File: src/rtl/arm_multicycle_ctrl.sv
// Multicycle control unit for the ARM-subset processor: Moore sequencer,
// NZCV flags register, condition evaluation and datapath control decode.
module arm_multicycle_ctrl #(
    parameter logic [3:0] FLAGS_RST = 4'b0000
) (
    input  logic       CLK,
    input  logic       RESET,
    input  logic [3:0] COND,
    input  logic [1:0] OP,
    input  logic [5:0] FUNCT,
    input  logic [3:0] RD,
    input  logic [3:0] ALUFLAGS,
    output logic       PCWRITE,
    output logic       ADRSRC,
    output logic       MEMWRITE,
    output logic       IRWRITE,
    output logic       REGWRITE,
    output logic [1:0] RESULTSRC,
    output logic [1:0] ALUSRCA,
    output logic [1:0] ALUSRCB,
    output logic [1:0] ALUCONTROL,
    output logic [1:0] IMMSRC,
    output logic [1:0] REGSRC,
    output logic [3:0] FLAGS,
    output logic [3:0] STATE
);

    localparam logic [3:0] S_FETCH  = 4'd0;
    localparam logic [3:0] S_DECODE = 4'd1;
    localparam logic [3:0] S_MEMADR = 4'd2;
    localparam logic [3:0] S_MEMRD  = 4'd3;
    localparam logic [3:0] S_MEMWB  = 4'd4;
    localparam logic [3:0] S_MEMWR  = 4'd5;
    localparam logic [3:0] S_EXECR  = 4'd6;
    localparam logic [3:0] S_EXECI  = 4'd7;
    localparam logic [3:0] S_ALUWB  = 4'd8;
    localparam logic [3:0] S_BRANCH = 4'd9;

    localparam logic [1:0] ALU_ADD = 2'b00;
    localparam logic [1:0] ALU_SUB = 2'b01;
    localparam logic [1:0] ALU_AND = 2'b10;
    localparam logic [1:0] ALU_ORR = 2'b11;

    logic [3:0] state_q;
    logic [3:0] state_d;
    logic [3:0] out_state;
    logic [3:0] flags_q;
    logic       condex;
    logic       condq;
    logic [1:0] alu_dec;
    logic       cv_update;
    logic       flag_n;
    logic       flag_z;
    logic       flag_c;
    logic       flag_v;
    logic       pcw_fetch;
    logic       pcw_branch;
    logic       irw_raw;
    logic       regw_raw;
    logic       memw_raw;
    logic       in_exec;

    // State register
    always_ff @(posedge CLK) begin
        if (RESET) begin
            state_q <= S_FETCH;
        end else begin
            state_q <= state_d;
        end
    end

    // Next-state logic; unused encodings fall back to FETCH
    always_comb begin
        state_d = S_FETCH;
        case (state_q)
            S_FETCH:  state_d = S_DECODE;
            S_DECODE: begin
                case (OP)
                    2'b01:   state_d = S_MEMADR;
                    2'b00:   state_d = FUNCT[5] ? S_EXECI : S_EXECR;
                    2'b10:   state_d = S_BRANCH;
                    default: state_d = S_FETCH;
                endcase
            end
            S_MEMADR: state_d = FUNCT[0] ? S_MEMRD : S_MEMWR;
            S_MEMRD:  state_d = S_MEMWB;
            S_MEMWB:  state_d = S_FETCH;
            S_MEMWR:  state_d = S_FETCH;
            S_EXECR:  state_d = S_ALUWB;
            S_EXECI:  state_d = S_ALUWB;
            S_ALUWB:  state_d = S_FETCH;
            S_BRANCH: state_d = S_FETCH;
            default:  state_d = S_FETCH;
        endcase
    end

    assign flag_n = flags_q[3];
    assign flag_z = flags_q[2];
    assign flag_c = flags_q[1];
    assign flag_v = flags_q[0];

    always_comb begin
        condex = 1'b0;
        case (COND)
            4'b0000: condex = flag_z;
            4'b0001: condex = ~flag_z;
            4'b0010: condex = flag_c;
            4'b0011: condex = ~flag_c;
            4'b0100: condex = flag_n;
            4'b0101: condex = ~flag_n;
            4'b0110: condex = flag_v;
            4'b0111: condex = ~flag_v;
            4'b1000: condex = flag_c & ~flag_z;
            4'b1001: condex = ~flag_c | flag_z;
            4'b1010: condex = (flag_n == flag_v);
            4'b1011: condex = (flag_n != flag_v);
            4'b1100: condex = ~flag_z & (flag_n == flag_v);
            4'b1101: condex = flag_z | (flag_n != flag_v);
            4'b1110: condex = 1'b1;
            default: condex = 1'b0;
        endcase
    end

    always_comb begin
        alu_dec = ALU_ADD;
        case (FUNCT[4:1])
            4'b0100: alu_dec = ALU_ADD;
            4'b0010: alu_dec = ALU_SUB;
            4'b0000: alu_dec = ALU_AND;
            4'b1100: alu_dec = ALU_ORR;
            default: alu_dec = ALU_ADD;
        endcase
    end

    assign cv_update = (FUNCT[4:1] == 4'b0100) || (FUNCT[4:1] == 4'b0010);
    assign in_exec   = (state_q == S_EXECR) || (state_q == S_EXECI);

    // Condition is frozen at DECODE so the instruction's own flag write
    // cannot change its later gating.
    always_ff @(posedge CLK) begin
        if (RESET) begin
            condq <= 1'b0;
        end else if (state_q == S_DECODE) begin
            condq <= condex;
        end
    end

    always_ff @(posedge CLK) begin
        if (RESET) begin
            flags_q <= FLAGS_RST;
        end else if (in_exec && FUNCT[0] && condq) begin
            flags_q[3:2] <= ALUFLAGS[3:2];
            if (cv_update) begin
                flags_q[1:0] <= ALUFLAGS[1:0];
            end
        end
    end

    // While reset is held the muxes show FETCH values and enables are masked below
    assign out_state = RESET ? S_FETCH : state_q;

    always_comb begin
        pcw_fetch  = 1'b0;
        pcw_branch = 1'b0;
        irw_raw    = 1'b0;
        regw_raw   = 1'b0;
        memw_raw   = 1'b0;
        ADRSRC     = 1'b0;
        RESULTSRC  = 2'b00;
        ALUSRCA    = 2'b00;
        ALUSRCB    = 2'b00;
        ALUCONTROL = ALU_ADD;
        case (out_state)
            S_FETCH: begin
                irw_raw   = 1'b1;
                pcw_fetch = 1'b1;
                ALUSRCA   = 2'b01;
                ALUSRCB   = 2'b10;
                RESULTSRC = 2'b10;
            end
            S_DECODE: begin
                ALUSRCA   = 2'b01;
                ALUSRCB   = 2'b10;
                RESULTSRC = 2'b10;
            end
            S_MEMADR: ALUSRCB = 2'b01;
            S_MEMRD:  ADRSRC  = 1'b1;
            S_MEMWB: begin
                RESULTSRC = 2'b01;
                regw_raw  = 1'b1;
            end
            S_MEMWR: begin
                ADRSRC   = 1'b1;
                memw_raw = 1'b1;
            end
            S_EXECR: ALUCONTROL = alu_dec;
            S_EXECI: begin
                ALUSRCB    = 2'b01;
                ALUCONTROL = alu_dec;
            end
            S_ALUWB: regw_raw = 1'b1;
            S_BRANCH: begin
                ALUSRCB    = 2'b01;
                RESULTSRC  = 2'b10;
                pcw_branch = 1'b1;
            end
            default: begin
                pcw_fetch = 1'b0;
            end
        endcase
    end

    // R15 is not a writable register, so RD=1111 suppresses the write-back
    assign REGWRITE = ~RESET & regw_raw & condq & (RD != 4'b1111);
    assign MEMWRITE = ~RESET & memw_raw & condq;
    assign PCWRITE  = ~RESET & (pcw_fetch | (pcw_branch & condq));
    assign IRWRITE  = ~RESET & irw_raw;
    assign IMMSRC   = OP;
    assign REGSRC   = {OP == 2'b01, OP == 2'b10};
    assign FLAGS    = flags_q;
    assign STATE    = state_q;

endmodule

File: config.mk
export PLATFORM = ihp-sg13g2
export DESIGN_NAME = arm_multicycle_ctrl
export DESIGN_NICKNAME = d
export VERILOG_FILES = /design/src/rtl/arm_multicycle_ctrl.sv
export SDC_FILE = /design/constraint.sdc
export NUM_CORES = 1
export LEC_CHECK = 0
export BUFFER_PORTS_ARGS = -buffer_cell sg13g2_buf_2
export CORE_AREA = 25 25 88 91
export CTS_CLUSTER_DIAMETER = 60
export DETAILED_ROUTE_END_ITERATION = 7
export DIE_AREA = 0 0 113 116
export PLACE_DENSITY = 0.74
export SLEW_MARGIN = 25
export SYNTH_ARGS = -nofsm -noshare
export SYNTH_HDL_FRONTEND = slang
export SYNTH_SLANG_ARGS = --single-unit
export TNS_END_PERCENT = 50
File: constraint.sdc
create_clock -name CLK -period 2.6 [get_ports CLK]
set_clock_uncertainty 0.2 [all_clocks]
set_input_delay 0.78 -clock CLK [delete_from_list [all_inputs] [get_ports CLK]]
set_output_delay 0.78 -clock CLK [all_outputs]
set_load 0.02 [all_outputs]
# Yosys cells after proc, flatten, opt, wreduce, memory -nomap -nowiden
# Cells that the tools add are included.
[totals]
inputBits = 22
regBits = 9
word_cells = 91
[op_classes]
reduce_logical = 17
bitwise_logic = 18
n_mux = 16
eq_ne = 36
[op_table]
columns = ["operator", "n"]
rows = [
  ["== test 4 x 3 -> 1 bit, second input constant", 11],
  ["== test 4 bit, second input constant", 10],
  ["== test 4 x 2 -> 1 bit, second input constant", 7],
  ["one-hot mux 4 bit (5 select lines)", 1],
  ["logical NOT 4 bit", 4],
  ["one-hot mux 1 bit (15 select lines)", 1],
  ["== test 4 x 1 -> 1 bit, second input constant", 3],
  ["one-hot mux 4 bit (3 select lines)", 1],
  ["AND 1 bit", 10],
  ["OR reduction 2 bit", 5],
  ["one-hot mux 2 bit (2 select lines)", 2],
  ["2-to-1 mux 1 bit", 7],
  ["one-hot mux 2 bit (3 select lines)", 1],
  ["OR reduction 3 bit", 2],
  ["inverter 1 bit", 5],
  ["2-to-1 mux 4 bit", 1],
  ["inequality test 4 bit, second input constant", 1],
  ["2-to-1 mux 3 bit", 1],
  ["bitwise OR 1 bit", 3],
  ["== test 2 x 1 -> 1 bit, second input constant", 1],
  ["== test 2 bit, second input constant", 1],
  ["logical AND 1 bit", 2],
  ["logical NOT 2 bit", 1],
  ["logical OR 1 bit", 2],
  ["4 further kinds", 4],
]

# Depth between registers and ports, before layout
# Gate-level depths: netlist (run 1).
[logic_depth]
depth_word = 7
depth_mapped = 6
ltp_nobuf = 5

# Least setup slack after synthesis (run 1)
# No wires, ideal clock.
[synth_path]
path_kind = "input to output"
from = "in RESET"
to = "out ALUCONTROL[1]"
stages = 3
arrival_ns = 1.319
path_slack_ns = 0.301
n_path_buf = 0
cell_sequence = "nor2_1 -> nand4_1 -> nor3_1"
[synth_via]
elab_chain_len = 4
[synth_rtl]
columns = ["item", "line", "source"]
rows = [
  ["start, declared", "7", "input logic RESET,"],
  ["2-to-1 mux 4 bit *", "160", "assign out_state = RESET ? S_FETCH : state_q;"],
  ["== test 4 x 3 -> 1 bit", "173", "case (out_state)"],
  ["OR reduction 2 bit (no line) *", "n/a", ""],
  ["2-to-1 mux 2 bit *", "173", ""],
  ["end, declared", "21", "output logic [1:0] ALUCONTROL,"],
]
# Mark *: on every way between the ends. The rest lies on a longest branch, timed or not.

# Worst setup path after layout (run 1)
# Same ends and word-level chain as after synthesis.

==> impl_metrics.env, run 1 <==
export IMPL_status="finished, final reports clean"
export IMPL_grt_max_degree=9
export IMPL_final_cell_mix="buf_2 (48), nand2b_1 (11), nor2_1 (10), dfrbpq_1 (9), tiehi (9)"
export IMPL_fin_area_sq_um=1910
export IMPL_cts_setup_buffers=0
export IMPL_crit_family="simple AND/OR/NAND/NOR gates"
export IMPL_hold_path_class="reg -> reg"
export IMPL_drc=0
export IMPL_io_buffers=45
export IMPL_cap_violations=0
export IMPL_cts_root_buf="buf_2"
export IMPL_drt_initial_drc_count=73
export IMPL_hold_start="FLAGS[1]"
export IMPL_start_util=0.362
export IMPL_period_share=0.954
export IMPL_synth_top_cell_area_share=0.304
export IMPL_rows=17
export IMPL_cts_tree="done"
export IMPL_synth_area_per_cell_sq_um=13.7
export IMPL_leakagePower_nw=139
export IMPL_crit_path_end_kind="output pin"
export IMPL_area_growth_pct=31.8
export IMPL_hold_end="FLAGS[1]"
export IMPL_drive_gt1_frac=0.331
export IMPL_clkSlewWorstSetupHoldPaths_ps=60
export IMPL_ys_types=28
export IMPL_clkSinkCount=9
export IMPL_use_metal4=0
export IMPL_final_setup_viol_count=0
export IMPL_worstPathCellList="buf_2, nor2_1, nand4_1, nor3_1, buf_2"
export IMPL_drv_fanout=0
export IMPL_synth_area_top_cells="dfrbpq_1 (30%), nand2b_1 (6.9%), nor2_1 (5.0%)"
export IMPL_start_kind="primary input"
export IMPL_dpl_hpwl_microns=3380
export IMPL_cts_buffer_depth=2
export IMPL_post_drt_wl_per_cell_microns=24.5
export IMPL_cts_resized=0
export IMPL_finalHoldViolCount=0
export IMPL_grt_use_metal3=0.0602
export IMPL_ys_seq_area_frac=0.304
export IMPL_power_w=0.000336
export IMPL_clock_fmax_ghz=0.403
export IMPL_cts_max_level=1
export IMPL_synth_flop_cell="dfrbpq_1"
export IMPL_synth_area_leader_cell="dfrbpq_1"
export IMPL_peakVddDrop_v=0.00310
export IMPL_comb_power_share=0.246
export IMPL_synth_warnings=1
export IMPL_regArea_sq_um=441
export IMPL_cp_common_cell="buf_2"
export IMPL_rsz0062_at_grt="false"
export IMPL_cp_required_ps=1620
export IMPL_path_max_fanout=7
export IMPL_pwr_share_clk=0.167
export IMPL_via_per_inst=5.30
export IMPL_nNetsFinal=183
export IMPL_nFillCells=257
export IMPL_track_usage=0.0409
export IMPL_hold_depth=2
export IMPL_tns_ps=0
export IMPL_cts_buffers_inserted=3
export IMPL_whs_ps=142
export IMPL_critPathBufInv=2
export IMPL_r2r_cells=6
export IMPL_die_area_sq_um=13100
export IMPL_multi_input_area_sq_um=898
export IMPL_grt_pass1_vias=819
export IMPL_final_common_cell="buf_2"
export IMPL_switchingPower_w=0.0000807
export IMPL_tightestPinTransition_ps=289
export IMPL_taps=0
export IMPL_max_stage_delay_ps=190
export IMPL_p_seq_frac=0.587
export IMPL_r2r_start="STATE[1]"
export IMPL_wl_microns=3930
export IMPL_post_dp_cell_area_sq_um=1880
export IMPL_p_per_area_nw_per_um2=176
export IMPL_netlist_area_sq_um=1450
export IMPL_overflow=0
export IMPL_io_pins=47
export IMPL_insertion_delay_ps=160
export IMPL_intPower_w=0.000255
export IMPL_fp_dieH_microns=116
export IMPL_slew_violations=0
export IMPL_synthCells=106
export IMPL_ys_seq_elements=9
export IMPL_dr_pass1_iters=4
export IMPL_drtAntennaViolNets=0
export IMPL_grt_util_metal2=0.108
export IMPL_core_sq_um=4010
export IMPL_antenna_found_initial=0
export IMPL_r2r_end="FLAGS[0]"
export IMPL_r2r_slack_ps=1060
export IMPL_swShare=0.240
export IMPL_die_w_microns=113
export IMPL_num_vias=848
export IMPL_top_usage_layer="Metal2"
export IMPL_gp_congestion=0.575
export IMPL_crit_type="in -> out"
export IMPL_cpMaxStageDelayCell="nand4_1"
export IMPL_layout_min_cycle_time_ps=2480
export IMPL_arrival_ps=1500
export IMPL_antennaDiodeCount=0
export IMPL_cts_hold_fix_buffers=0
export IMPL_grt_pass1_wl_microns=5800
export IMPL_relSlewSlack=0.885
==> state kept, by name (all words and copies together), names as in the netlist <==
signal	count
FLAGS	4
STATE	4
condq	1
==> cells by family after synthesis <==
kind of cell / share of synthesized area
other: 0.0100
DFF: 0.304
and+or+nand+nor: 0.360
buffers and inverters: 0.0663
muxes: 0.0926
AOI/OAI and AO/OA: 0.0863
xor gates and xnor gates: 0.0801
==> routing by layer <==
| layer | vias to the layer above | wire (microns) |
|---|---|---|
| Metal2 | 366 | 2230 |
| Metal4 | 2 | 65 |
| Metal1 | 458 | - |
| Metal5 | - | 4 |
| Metal3 | 22 | 1630 |
==> final cells by class <==
cell class / count / area share
sequential: 9 / 0.231
multi-input combinational: 83 / 0.470
timing repair buffer: 50 / 0.233
clock buffer: 3 / 0.0142
tie: 10 / 0.0380
inverter: 4 / 0.0114
clock inverter: 1 / 0.00285
==> cell usage after synthesis (2+ instances only) <==
cell type and instances:
nor2b_1 7, buf_1 7, and2_1 3, and3_1 2, nand2_1 6, xnor2_1 4
mux2_2 3, nand2b_1 11, nand4_1 4, nand3b_1 3, nor2_1 10, o21ai_1 5
xor2_1 4, dfrbpq_1 9, inv_1 4, a21oi_1 5, nor3_1 6, a22oi_1 2
mux2_1 2
==> power by group through the flow <==
| stage | Clock [W] | Combinational [W] | Sequential (W) |
|---|---|---|---|
| after floorplan | 0 | 0.0000488 | 0.000201 |
| after global placement | 0 | 0.0000801 | 0.000200 |
| after detailed placement | 0 | 0.0000824 | 0.000201 |
| after CTS | 0.0000589 | 0.0000829 | 0.000197 |
| after global routing | 0.0000640 | 0.0000906 | 0.000197 |
| final | 0.0000563 | 0.0000827 | 0.000197 |
==> how the worst max path moves through the flow <==
| stage | cells past startpoint | startpoint | to | slack [ps] |
|---|---|---|---|---|
| 2_1_floorplan | 3 | RESET | ALUCONTROL[1] | 300 |
| 3_3_place_gp | 5 | RESET | ALUCONTROL[1] | 160 |
| 3_5_place_dp | 5 | RESET | ALUCONTROL[1] | 130 |
| 4_1_cts | 5 | RESET | ALUCONTROL[1] | 130 |
| 5_1_grt | 5 | RESET | ALUCONTROL[1] | 40 |
| 6_report | 5 | RESET | ALUCONTROL[1] | 120 |
==> per-stage QoR <==
stage	std cells	setup slack, ps	utilization
3_3_place_gp	156	162	0.468
5_1_grt	160	41.1	0.476
3_5_place_dp	156	128	0.468
6_report	160	121	0.476
4_1_cts	160	130	0.476
2_1_floorplan	114	301	-
==> tightest hold or removal path, delay by kind of cell (launching register included) <==
family / cells / cell delay, ps
simple gates: 1 / 50
flops: 1 / 210
compound gates: 1 / 60
No activity file was read; power rests on OpenSTA's default activity.
==> run 2: changes to the inputs <==
Settings changed: CAP_MARGIN from default to 15, GPL_TIMING_DRIVEN from default to 0.
Clock period 2.6 ns to 3.2 ns, I/O delays scaled along.
==> impl_metrics.env, run 2 (synthesis results as in run 1) <==
export IMPL_status="finished, final reports clean"
export IMPL_tns_ps=0
export IMPL_dr_pass1_iters=4
export IMPL_area_growth_pct=35.9
export IMPL_fp_dieH_microns=116
export IMPL_cp_common_cell="buf_2"
export IMPL_cts_max_level=1
export IMPL_antenna_found_initial=0
export IMPL_intPower_w=0.000210
export IMPL_clkSinkCount=9
export IMPL_slew_violations=0
export IMPL_insertion_delay_ps=160
export IMPL_clock_fmax_ghz=0.350
export IMPL_crit_type="in -> out"
export IMPL_p_seq_frac=0.583
export IMPL_io_pins=47
export IMPL_multi_input_area_sq_um=898
export IMPL_final_setup_viol_count=0
export IMPL_peakVddDrop_v=0.00127
export IMPL_layout_min_cycle_time_ps=2850
export IMPL_drive_gt1_frac=0.325
export IMPL_pwr_share_clk=0.162
export IMPL_final_common_cell="buf_2"
export IMPL_p_per_area_nw_per_um2=139
export IMPL_overflow=0
export IMPL_post_drt_wl_per_cell_microns=23.8
export IMPL_grt_max_degree=9
export IMPL_drt_initial_drc_count=55
export IMPL_drtAntennaViolNets=0
export IMPL_io_buffers=45
export IMPL_rsz0062_at_grt="false"
export IMPL_grt_pass1_vias=909
export IMPL_start_util=0.362
export IMPL_wl_microns=3950
export IMPL_cts_resized=0
export IMPL_via_per_inst=5.11
export IMPL_rows=17
export IMPL_gp_congestion=0.566
export IMPL_nFillCells=250
export IMPL_period_share=0.892
export IMPL_hold_path_class="reg -> reg"
export IMPL_tightestPinTransition_ps=277
export IMPL_antennaDiodeCount=0
export IMPL_switchingPower_w=0.0000647
export IMPL_worstPathCellList="buf_2, nor2_1, nand4_1, nor3_1, buf_2"
export IMPL_finalHoldViolCount=0
export IMPL_track_usage=0.0421
export IMPL_core_sq_um=4010
export IMPL_leakagePower_nw=136
export IMPL_path_max_fanout=7
export IMPL_die_area_sq_um=13100
export IMPL_cts_setup_buffers=0
export IMPL_cts_buffer_depth=2
export IMPL_start_kind="primary input"
export IMPL_taps=0
export IMPL_cts_buffers_inserted=3
export IMPL_cpMaxStageDelayCell="nand4_1"
export IMPL_regArea_sq_um=441
export IMPL_max_stage_delay_ps=200
export IMPL_nNetsFinal=189
export IMPL_arrival_ps=1690
export IMPL_cts_tree="done"
export IMPL_cp_required_ps=2040
export IMPL_comb_power_share=0.254
export IMPL_crit_path_end_kind="output pin"
export IMPL_cap_violations=0
export IMPL_cts_root_buf="buf_2"
export IMPL_final_cell_mix="buf_2 (48), nand2b_1 (11), nor2_1 (10), buf_1 (10)"
export IMPL_drv_fanout=0
export IMPL_dpl_hpwl_microns=3450
export IMPL_post_dp_cell_area_sq_um=1940
export IMPL_die_w_microns=113
export IMPL_cts_hold_fix_buffers=0
export IMPL_fin_area_sq_um=1970
export IMPL_swShare=0.236
export IMPL_num_vias=848
export IMPL_relSlewSlack=0.890
export IMPL_clkSlewWorstSetupHoldPaths_ps=50
export IMPL_drc=0
export IMPL_grt_pass1_wl_microns=5990
-- run 2: changes by cell type in the layout (fill, tap and decap cells not counted), sizes merged --
cell,before,now
buf,53,59
-- run 2: power groups by stage --
stage	combinational [W]	clock [W]	sequential, W
2_1_floorplan	0.0000396	0	0.000163
3_3_place_gp	0.0000670	0	0.000162
3_5_place_dp	0.0000697	0	0.000163
4_1_cts	0.0000700	0.0000471	0.000160
5_1_grt	0.0000768	0.0000532	0.000160
6_report	0.0000698	0.0000446	0.000160
-- run 2: final cells by class --
cell class                      count  area share
Tie cell                           10      0.0368
Buffer                              8      0.0378
Sequential cell                     9       0.224
Clock buffer                        3      0.0138
Clock inverter                      1     0.00276
Multi-Input combinational cell     83       0.456
Inverter                            4      0.0110
Timing Repair Buffer               48       0.218
-- run 2: final timing paths --
path / depth (start not counted) / slack, ps / to / startpoint
worst max-delay path: 5 / 350 / ALUCONTROL[1] / RESET
worst max register to register: 5 / 1820 / FLAGS[1] / STATE[1]
worst min register to register: 2 / 150 / FLAGS[0] / FLAGS[0]
worst min-delay path: 2 / 150 / FLAGS[0] / FLAGS[0]
-- run 2: critical path: cells and delay by family --
family | cells | cell delay, ps
AND/OR/NAND/NOR | 3 | 510
buffers and inverters | 2 | 220
-- run 2: per-layer routing --
metal,global-route usage,part of all wire,routed length (microns),up-vias
Metal1,-,-,-,472
Metal5,0,0,0,-
Metal2,0.109,0.58,2280,370
Metal4,0,0.0073,29,0
Metal3,0.0635,0.42,1640,6
-- run 2: per-stage QoR --
stage / util / std cells / setup slack [ps] / total power [W] / hold slack (ps)
after floorplan: - / 114 / 541 / 0.000203 / 155
after global placement: 0.478 / 159 / 344 / 0.000229 / 123
after detailed placement: 0.483 / 162 / 346 / 0.000232 / 136
after CTS: 0.491 / 166 / 342 / 0.000277 / 153
after global routing: 0.491 / 166 / 265 / 0.000290 / 175
final: 0.491 / 166 / 346 / 0.000275 / 147
